### config.mk
export PLATFORM = asap7
export DESIGN_NAME = counter_sched_flat
export DESIGN_NICKNAME = d
export VERILOG_FILES = /design/src/rtl/cnt_sched_pkg.sv /design/src/rtl/counter_sched_if.sv /design/src/rtl/arb2.sv /design/src/rtl/counter_sched.sv /design/src/flat_wrapper.sv
export SDC_FILE = /design/constraint.sdc
export NUM_CORES = 1
export LEC_CHECK = 0
export BUFFER_PORTS_ARGS = -buffer_cell BUFx4_ASAP7_75t_R
export CAP_MARGIN = 20
export CORE_MARGIN = 1.2
export CORE_UTILIZATION = 50
export CORNER = BC
export CTS_BUF_LIST = BUFx4_ASAP7_75t_R
export DETAILED_ROUTE_END_ITERATION = 16
export PLACE_DENSITY = 0.77
export SLEW_MARGIN = 20
export SYNTH_ARGS = -nofsm -noshare
export SYNTH_HDL_FRONTEND = slang
export SYNTH_SLANG_ARGS = --single-unit
### constraint.sdc
# times in ps, capacitances in fF
create_clock -name clk -period 262 [get_ports clk]
set_input_delay 13.1 -clock clk [delete_from_list [all_inputs] [get_ports clk]]
set_output_delay 13.1 -clock clk [all_outputs]
set_load 5 [all_outputs]
### src/rtl/cnt_sched_pkg.sv
// Shared types and limits for the counter command scheduler: opcodes,
// FSM states and the inter-pulse gap bound.
package cnt_sched_pkg;

  localparam int ARG_W         = 4;
  localparam int PULSE_GAP_MAX = 7;
  localparam int GAP_W         = 3;

  typedef enum logic [1:0] {
    OP_LOAD = 2'b00,
    OP_UP   = 2'b01,
    OP_DOWN = 2'b10,
    OP_NOP  = 2'b11
  } op_e;

  typedef enum logic [1:0] {
    ST_IDLE,
    ST_EXEC,
    ST_GAP,
    ST_DONE
  } state_e;

  // UP and DOWN are the only opcodes that emit count pulses.
  function automatic logic is_step(op_e op);
    return (op == OP_UP) || (op == OP_DOWN);
  endfunction

endpackage

### src/rtl/counter_sched_if.sv
// Command handshake of one requester: valid/op/arg offered by the master,
// ready returned by the scheduler in the accept cycle.
interface counter_sched_if;
  import cnt_sched_pkg::*;

  logic             valid;
  logic [1:0]       op;
  logic [ARG_W-1:0] arg;
  logic             ready;

  modport master (output valid, output op, output arg, input ready);
  modport slave  (input valid, input op, input arg, output ready);

endinterface

### src/rtl/arb2.sv
// Two-way request arbiter. With CNT_SCHED_RR_EN defined it keeps a
// round-robin pointer; otherwise requester 0 has fixed priority.
module arb2 (
`ifdef CNT_SCHED_RR_EN
  input  logic       clk,
  input  logic       reset,
  input  logic       advance,
`endif
  input  logic [1:0] req,
  output logic [1:0] gnt
);

`ifdef CNT_SCHED_RR_EN
  // Holds the index granted last; starts at 1 so requester 0 wins first.
  logic last_gnt;

  always_comb begin
    gnt = req;
    if (req == 2'b11) begin
      gnt = last_gnt ? 2'b01 : 2'b10;
    end
  end

  always_ff @(posedge clk) begin
    if (reset) begin
      last_gnt <= 1'b1;
    end else if (advance) begin
      last_gnt <= gnt[1];
    end
  end
`else
  assign gnt = {req[1] & ~req[0], req[0]};
`endif

endmodule

### src/rtl/counter_sched.sv
// Schedules LOAD/UP/DOWN/NOP commands from two requesters onto a 4-bit
// up/down counter. Arbitration mode selected by CNT_SCHED_RR_EN.
module counter_sched
  import cnt_sched_pkg::*;
#(
  parameter int PULSE_GAP = 0
) (
  input  logic             clk,
  input  logic             reset,
  counter_sched_if.slave   req0,
  counter_sched_if.slave   req1,
  output logic             count,
  output logic             up_down,
  output logic             load,
  output logic [ARG_W-1:0] load_input,
  output logic             busy,
  output logic             done,
  output logic             done_id
);

  localparam int GAP = (PULSE_GAP > PULSE_GAP_MAX) ? PULSE_GAP_MAX :
                       (PULSE_GAP < 0) ? 0 : PULSE_GAP;
  localparam logic [GAP_W-1:0] GAP_LAST = GAP_W'(GAP - 1);

  state_e           state;
  logic             id_q;
  logic [ARG_W-1:0] rem;
  logic [GAP_W-1:0] gap_cnt;

  logic [1:0]       req_vld;
  logic [1:0]       gnt;
  logic             accept;
  op_e              sel_op;
  logic [ARG_W-1:0] sel_arg;
  logic             sel_id;

  assign req_vld = {req1.valid, req0.valid};
  assign accept  = (state == ST_IDLE) && (|req_vld) && !reset;

  assign req0.ready = accept & gnt[0];
  assign req1.ready = accept & gnt[1];

  arb2 u_arb (
`ifdef CNT_SCHED_RR_EN
    .clk     (clk),
    .reset   (reset),
    .advance (accept),
`endif
    .req     (req_vld),
    .gnt     (gnt)
  );

  always_comb begin
    sel_id  = gnt[1];
    sel_op  = op_e'(gnt[1] ? req1.op : req0.op);
    sel_arg = gnt[1] ? req1.arg : req0.arg;
  end

  // Outputs are registered together with the state, so each output value
  // belongs to the state it is issued alongside.
  always_ff @(posedge clk) begin
    if (reset) begin
      state      <= ST_IDLE;
      count      <= 1'b0;
      load       <= 1'b0;
      busy       <= 1'b0;
      done       <= 1'b0;
      done_id    <= 1'b0;
      up_down    <= 1'b1;
      load_input <= '0;
    end else begin
      case (state)
        ST_IDLE: begin
          if (accept) begin
            state <= ST_EXEC;
            busy  <= 1'b1;
            id_q  <= sel_id;
            rem   <= sel_arg - ARG_W'(1);
            if (sel_op == OP_LOAD) begin
              load       <= 1'b1;
              load_input <= sel_arg;
            end else if (is_step(sel_op) && sel_arg != '0) begin
              count   <= 1'b1;
              up_down <= (sel_op == OP_UP);
            end
          end
        end

        ST_EXEC: begin
          load <= 1'b0;
          // rem counts pulses still owed after the one being issued now.
          if (count && rem != '0) begin
            if (GAP > 0) begin
              state   <= ST_GAP;
              count   <= 1'b0;
              gap_cnt <= GAP_LAST;
            end else begin
              rem <= rem - ARG_W'(1);
            end
          end else begin
            state   <= ST_DONE;
            count   <= 1'b0;
            done    <= 1'b1;
            done_id <= id_q;
          end
        end

        ST_GAP: begin
          if (gap_cnt == '0) begin
            state <= ST_EXEC;
            count <= 1'b1;
            rem   <= rem - ARG_W'(1);
          end else begin
            gap_cnt <= gap_cnt - GAP_W'(1);
          end
        end

        ST_DONE: begin
          state <= ST_IDLE;
          done  <= 1'b0;
          busy  <= 1'b0;
        end

        default: state <= ST_IDLE;
      endcase
    end
  end

endmodule

### src/flat_wrapper.sv
// flat-port wrapper written by rule: the top's interface ports become plain ports
module counter_sched_flat import cnt_sched_pkg::*;
#(
  parameter int PULSE_GAP = 0
)
  (clk, reset, count, up_down, load, load_input, busy, done, done_id, req0_valid, req0_op, req0_arg, req0_ready, req1_valid, req1_op, req1_arg, req1_ready);
  counter_sched_if req0_i ();
  counter_sched_if req1_i ();
  input  logic clk;
  input  logic reset;
  output logic count;
  output logic up_down;
  output logic load;
  output logic [ARG_W-1:0] load_input;
  output logic busy;
  output logic done;
  output logic done_id;
  input wire logic [$bits(req0_i.valid)-1:0] req0_valid;
  input wire logic [$bits(req0_i.op)-1:0] req0_op;
  input wire logic [$bits(req0_i.arg)-1:0] req0_arg;
  output wire logic [$bits(req0_i.ready)-1:0] req0_ready;
  input wire logic [$bits(req1_i.valid)-1:0] req1_valid;
  input wire logic [$bits(req1_i.op)-1:0] req1_op;
  input wire logic [$bits(req1_i.arg)-1:0] req1_arg;
  output wire logic [$bits(req1_i.ready)-1:0] req1_ready;
  assign req0_i.valid = req0_valid;
  assign req0_i.op = req0_op;
  assign req0_i.arg = req0_arg;
  assign req0_ready = req0_i.ready;
  assign req1_i.valid = req1_valid;
  assign req1_i.op = req1_op;
  assign req1_i.arg = req1_arg;
  assign req1_ready = req1_i.ready;
  counter_sched #(.PULSE_GAP(PULSE_GAP)) u_core (.clk(clk), .reset(reset), .req0(req0_i), .req1(req1_i), .count(count), .up_down(up_down), .load(load), .load_input(load_input), .busy(busy), .done(done), .done_id(done_id));
endmodule
==> summary.md, run 1 <==
| Metric | Value |
|---|---|
| Final instance area | `23.7 µm²` |
| R2r worst-path depth | `5` |
| Critical path class | `reg -> out` |
| DRC violation count after routing | `0` |
| DR pass1 iterations | `2` |
| Vias | `1,497` |
| Crit-path max cell delay | `63 ps` |
| Fin crit period | `204 ps` |
| Total track usage | `6.29%` |
| Layout area overhead | `20.0%` |
| Yosys top cell by area | `DFFHQNx1` |
| Initial Utilization | `53.5%` |
| Netlist cell types | `32` |
| Routability cong. | `0.494` |
| Synth Register Bits | `20` |
| Final Max Slew Viols | `0` |
| Share of cells above drive strength 1 | `42.2%` |
| Synth area leaders | `DFFHQNx1, AND3x1, AO21x1` |
| Leak pwr | `14.6 nW` |
| DR WL/cell | `1.65 µm` |
| WL final | `378 µm` |
| Die area | `75.4 µm²` |
| Crit-path leading delay family | `simple AND/OR/NAND/NOR gates` |
| Worst hold slack | `1.64 ps` |
| Worst Path Arrival | `191 ps` |
| PwrDens | `29,200 nW/µm²` |
| Critical path, cell by cell | `NAND2x1 > NOR2x1 > AND2x2 > BUFx4` |
| Launch point of the worst reg-to-reg path | `u_core.state[0]$_SDFFE_PP0P_` |
| Vias in the first global route | `1,431` |
| WHS Endpoint | `u_core.load$_SDFFE_PP0P_` |
| Layout Nets | `202` |
| Clk_skew | `2.38 ps` |
| Port bufs | `27` |
| Clock latency on the worst-skew pair | `40 ps` |
| Worst slew margin | `79.2%` |
| M2 wire length | `151 µm` |
| Crit start category | `flip-flop` |
| First-pass GRT wire length | `633 µm` |
| RSZ-0062 raised after global routing | `no` |
| Clk sinks | `20` |
| WL M3 | `181 µm` |
| WP buf/inv | `1` |
| Max frequency | `4900 MHz` |
| Die width | `8.68 µm` |
| Ant diodes | `0` |
| Final setup fails | `0` |
| Syn avg cell area | `0.125 µm²` |
| Setup TNS | `0 ps` |
| Crit path capture type | `primary output` |
| RR Endpoint | `u_core.rem[3]$_DFFE_PP_` |
| Vias per cell | `6.54` |
| M4 wire length | `32 µm` |
| Final ANT Viol Nets | `0` |
| Post-synth top area share | `29.5%` |
| Hold depth | `3` |
| Hold path start | `reset` |
| CTS Buf Count | `3` |
| Worst-path fanout max | `11` |
| CTS Buffer Depth | `2` |
| Cells after Synth | `158` |
| Status | `completed` |
| Placed wire-length estimate | `309 µm` |
| Sequential fraction of the synthesis area | `29.5%` |
| Req. time, crit path | `249 ps` |
| Die Y | `8.68 µm` |
| Most common cell after layout, fill and taps aside | `BUFx4` |
| Peak supply drop | `0.00673 V` |
| Post-synthesis instance area | `19.7 µm²` |
| Iter 0 DRT Violations | `18` |
| Fin. Hold Viols | `0` |
| DP Area | `23.2 µm²` |
| Most frequent cells in the layout | `BUFx4, INVx1, DFFHQNx1` |
| Root Buffer | `BUFx4` |
| Grt ovf | `0` |
| CP max-delay cell | `DFFHQNx1` |
| Post-Route Utilization | `64.2%` |
| Placement Rows | `22` |
| Class of the worst hold path | `in -> reg` |
| Fin crit share | `77.9%` |
| Maxcap violations | `0` |
| Largest net degree at the start of global routing | `16` |
| Synth Warn # | `1` |
| Top-Level Pins | `28` |
| R2r setup slk | `69 ps` |
| Core Box Area | `36.9 µm²` |
| H-tree depth | `1` |
| Slew @ Worst Pin | `66.4 ps` |
| CTS tree | `done` |
| Net Count, Synth | `174` |
| Worst-path clk slew | `19 ps` |
| # resized after CTS | `0` |
| Worst Setup SP | `u_core.state[1]$_SDFFE_PP0P_` |
-- state kept, by name, indices dropped and copies added (netlist names) --
name	flops
u_core.up_down	1
u_core.gap_cnt	3
u_core.state	2
u_core.done	1
u_core.rem	4
u_core.busy	1
u_core.load_input	4
u_core.count	1
u_core.id_q	1
u_core.load	1
u_core.done_id	1
-- power by group --
group / leakage [nW] / internal, mW / switching, mW
clock network: 0.277 / 0.0296 / 0.0393
logic: 11.2 / 0.195 / 0.180
registers: 3.13 / 0.192 / 0.0544
-- repair_timing --
item,in CTS,in global routing
setup buffers,0,0
hold endpoints to repair,1,1
hold buffers,1,1
-- how the worst max path moves through the flow --
stage / to / slack [ps] / cells past startpoint
detailed placement: u_core.load$_SDFFE_PP0P_ / 71 / 5
floorplan: u_core.rem[3]$_DFFE_PP_ / 87 / 5
global placement: u_core.load$_SDFFE_PP0P_ / 74 / 5
global route: req0_ready / 52 / 4
finish: req0_ready / 58 / 4
CTS: req0_ready / 60 / 4
-- final cells by class --
type | count | area, µm²
Clock buffer | 3 | 0.306
Clock inverter | 1 | 0.0729
Fill cell | 195 | 13.2
Inverter | 21 | 0.933
Multi-Input combinational cell | 111 | 12.4
Sequential cell | 20 | 5.83
Tap cell | 44 | 1.28
Timing Repair Buffer | 29 | 2.90
-- cells in the mapped netlist, drive strengths merged --
cell type and count:
AND2 2, AND3 14, AND4 2, AO21 16, AO211 1, AO221 2
AO31 1, AOI21 5, AOI211 3, AOI22 1, AOI221 1, BUF 6
DFFHQN 20, INV 21, NAND2 8, NOR2 3, NOR3 3, OA21 12
OA211 7, OA31 1, OAI21 4, OR2 7, OR3 4, OR4 5
XNOR2 7, XOR2 2
-- cell families (layout without fill, tap and decap cells) --
logic type / count (synthesis) / after routing / synth area share [%]
AO/OA/AOI/OAI: 54 / 54 / 32.3
XOR/XNOR: 9 / 9 / 7.31
buffers and inverters: 27 / 54 / 7.83
AND/OR/NAND/NOR: 48 / 48 / 23.0
flip-flops: 20 / 20 / 29.5
-- per-stage QoR --
stage / power [mW] / instances / setup WS (ps)
2_1_floorplan: 0.569 / 158 / 87.0
3_3_place_gp: 0.620 / 223 / 74.3
3_5_place_dp: 0.625 / 223 / 71.2
4_1_cts: 0.692 / 228 / 59.6
5_1_grt: 0.713 / 229 / 51.8
6_report: 0.691 / 229 / 57.9
-- per-layer routing --
metal	global-route usage [%]	part of all wire [%]
M7	0	0
M6	0	0
M5	2.74	3.4
M2	13.1	40
M4	2.20	8.5
M3	12.6	48
-- worst min-delay path: cells and delay by family --
family / cells / cell delay [ps]
buffers and inverters: 2 / 25
AO/OA/AOI/OAI: 1 / 15
Note: power is estimated with default switching activity, not from simulation.
==> run 2, diff against run 1 <==
PLACE_DENSITY = 0.8   (was 0.77)
clock period = 180 ps   (was 262 ps; I/O delays follow)
==> run 2 against run 1 <==
Net effect: first-iteration DRC count shrank 28%; largest power group unchanged; register-to-register slack lost 65 ps; final cell count grew 7.4%; critical path depth grew 2; global-route usage grew 0.47 points; worst hold slack gained 0.19 ps; sequential power grew 32%; clock power grew 47%; die area is the same; clock skew is essentially flat; cell area grew 6.9%; wire length grew 6.3%.
==> summary.md, run 2 (same netlist as run 1, synthesis figures left out) <==
| Metric | Value |
|---|---|
| Req. time, crit path | `210 ps (-39 ps)` |
| Top flop regs | `u_core.load_input: 4 flops, u_core.rem: 4 flops, u_core.gap_cnt: 3 flops` |
| Setup WS post-layout | `4.02 ps (-53.9 ps)` |
| Most common cell after layout, fill and taps aside | `BUFx4` |
| Fin crit share | `97.8%` |
| Root Buffer | `BUFx4` |
| DR WL/cell | `1.63 µm (-1.0%)` |
| Worst slew margin | `83.1% (+3.8 points)` |
| WL M3 | `200 µm (+10%)` |
| Port bufs | `27 (unchanged)` |
| Clk_skew | `2.35 ps (-0.0281 ps)` |
| Top-Level Pins | `28 (unchanged)` |
| Power share of the clock group | `9.0% (-1.0 points)` |
| Maxcap violations | `0 (unchanged)` |
| Fin. Hold Viols | `0 (unchanged)` |
| Clk sinks | `20 (unchanged)` |
| Share of cells above drive strength 1 | `48.5% (+6.4 points)` |
| Die area | `75.4 µm² (unchanged)` |
| M4 wire length | `42 µm (+31%)` |
| Fin crit period | `176 ps` |
| Status | `completed` |
| Grt ovf | `0 (unchanged)` |
| Most frequent cells in the layout | `BUFx4, INVx1, DFFHQNx1` |
| DP Area | `24.1 µm² (+4.2%)` |
| First-pass GRT wire length | `669 µm (+5.7%)` |
| Dpl cells | `234 (+4.9%)` |
| Crit path capture type | `flip-flop` |
| Largest net degree at the start of global routing | `16 (unchanged)` |
| Vias in the first global route | `1,572 (+9.9%)` |
| Critical path class | `reg -> reg` |
| Die width | `8.68 µm (unchanged)` |
| Final ANT Viol Nets | `0 (unchanged)` |
| Vias per cell | `6.68 (+2.2%)` |
| Crit start category | `flip-flop` |
| Class of the worst hold path | `in -> reg` |
| PwrDens | `43,900 nW/µm² (+51%)` |
| Sw Pwr | `0.422 mW (+54%)` |
| Core Box Area | `36.9 µm² (unchanged)` |
| Worst Path Arrival | `206 ps (+15 ps)` |
| Layout area overhead | `28.3%` |
| Worst-path clk slew | `18 ps (about the same)` |
| Final Instance Count excl. Fillers | `246 (+7.4%)` |
| Switching Share | `37.9% (-1.7 points)` |
| Placement Rows | `22 (unchanged)` |
| M2 wire length | `144 µm (-4.6%)` |
| Ant diodes | `0 (unchanged)` |
| Clock latency on the worst-skew pair | `40 ps (about the same)` |
| Gate power share | `61.6% (+7.3 points)` |
| Placed wire-length estimate | `325 µm (+5.3%)` |
| Final setup fails | `0 (unchanged)` |
| Initial Utilization | `53.5% (unchanged)` |
| Routability cong. | `0.498 (+0.73%)` |
| Layout Nets | `219 (+8.4%)` |
| Total track usage | `6.76% (+0.47 points)` |
| CTS Buffer Depth | `2 (unchanged)` |
| Final instance area | `25.3 µm² (+6.9%)` |
| Vias | `1,644 (+9.8%)` |
| DRC violation count after routing | `0 (unchanged)` |
| Seq pwr share | `29.3% (-6.4 points)` |
| Worst-path fanout max | `5 (-6)` |
| H-tree depth | `1 (unchanged)` |
| Final Max Slew Viols | `0 (unchanged)` |
| Leak pwr | `16.2 nW (+11%)` |
| Internal power | `0.691 mW (+65%)` |
| CTS Buf Count | `3 (unchanged)` |
| DR pass1 iterations | `3 (+1)` |
| Slew @ Worst Pin | `54.2 ps (-12.2 ps)` |
| CTS tree | `done` |
| Die Y | `8.68 µm (unchanged)` |
| WL final | `402 µm (+6.3%)` |
| Power after layout | `1.11 mW (+61%)` |
| Post-Place Setup Slack | `1.48 ps (-69.8 ps)` |
| Iter 0 DRT Violations | `13 (-5)` |
| Peak supply drop | `0.0105 V (+57%)` |
| Max frequency | `5680 MHz` |
-- run 2: routing by layer --
metal,global-route usage (%),part of all wire (%)
M3,14.0,50
M6,0,0
M2,13.4,36
M5,3.18,4.0
M7,0,0
M4,2.36,10
-- run 2: through the flow --
stage          setup TNS [ps]  util [%]  hold slack [ps]
2_1_floorplan               0         -             15.1
3_3_place_gp                0      65.4             36.2
3_5_place_dp                0      65.4             36.4
4_1_cts                     0      67.9             2.27
5_1_grt                -0.739      68.7             1.37
6_report                    0      68.7             1.83
-- run 2: path summary, 6_finish.rpt --
check	slack [ps]	cells past startpoint	startpoint	endpoint
min	2	3	req0_arg[1]	u_core.load_input[1]$_SDFFE_PP0P_
max	4	6	u_core.state[1]$_SDFFE_PP0P_	u_core.rem[3]$_DFFE_PP_
max reg2reg	4	6	u_core.state[1]$_SDFFE_PP0P_	u_core.rem[3]$_DFFE_PP_
min reg2reg	38	1	u_core.id_q$_DFFE_PP_	u_core.id_q$_DFFE_PP_
-- run 2: worst max-delay path, cell delays in order, from the launching register on --
cell and delay, ps:
DFFHQNx2 47, BUFx4f 18, INVx1 8, OR4x2 32, AO211x2 23, AO221x1 25
AOI221x1 12
-- run 2: power groups by stage --
stage / Clock (mW) / Sequential [mW] / Combinational, mW
finish: 0.101 / 0.326 / 0.686
global route: 0.107 / 0.329 / 0.712
detailed placement: 0 / 0.342 / 0.644
CTS: 0.101 / 0.326 / 0.675
floorplan: 0 / 0.338 / 0.490
global placement: 0 / 0.341 / 0.634
-- run 2: cell type report --
cell class | instances | area [µm²]
Clock buffer | 3 | 0.306
Clock inverter | 1 | 0.0729
Tap cell | 44 | 1.28
Inverter | 21 | 0.933
Fill cell | 194 | 11.6
Multi-Input combinational cell | 111 | 12.4
Sequential cell | 20 | 5.86
Timing Repair Buffer | 46 | 4.45
-- run 2: what timing repair did --
| item | 4_1_cts | 5_1_grt |
|---|---|---|
| pin swaps | 0 | 4 |
| hold endpoints to repair | 3 | 0 |
| hold buffers | 4 | 0 |
| endpoints found under the setup margin | 2 | 3 |
| gates resized for setup | 2 | 2 |
| setup buffers | 2 | 3 |
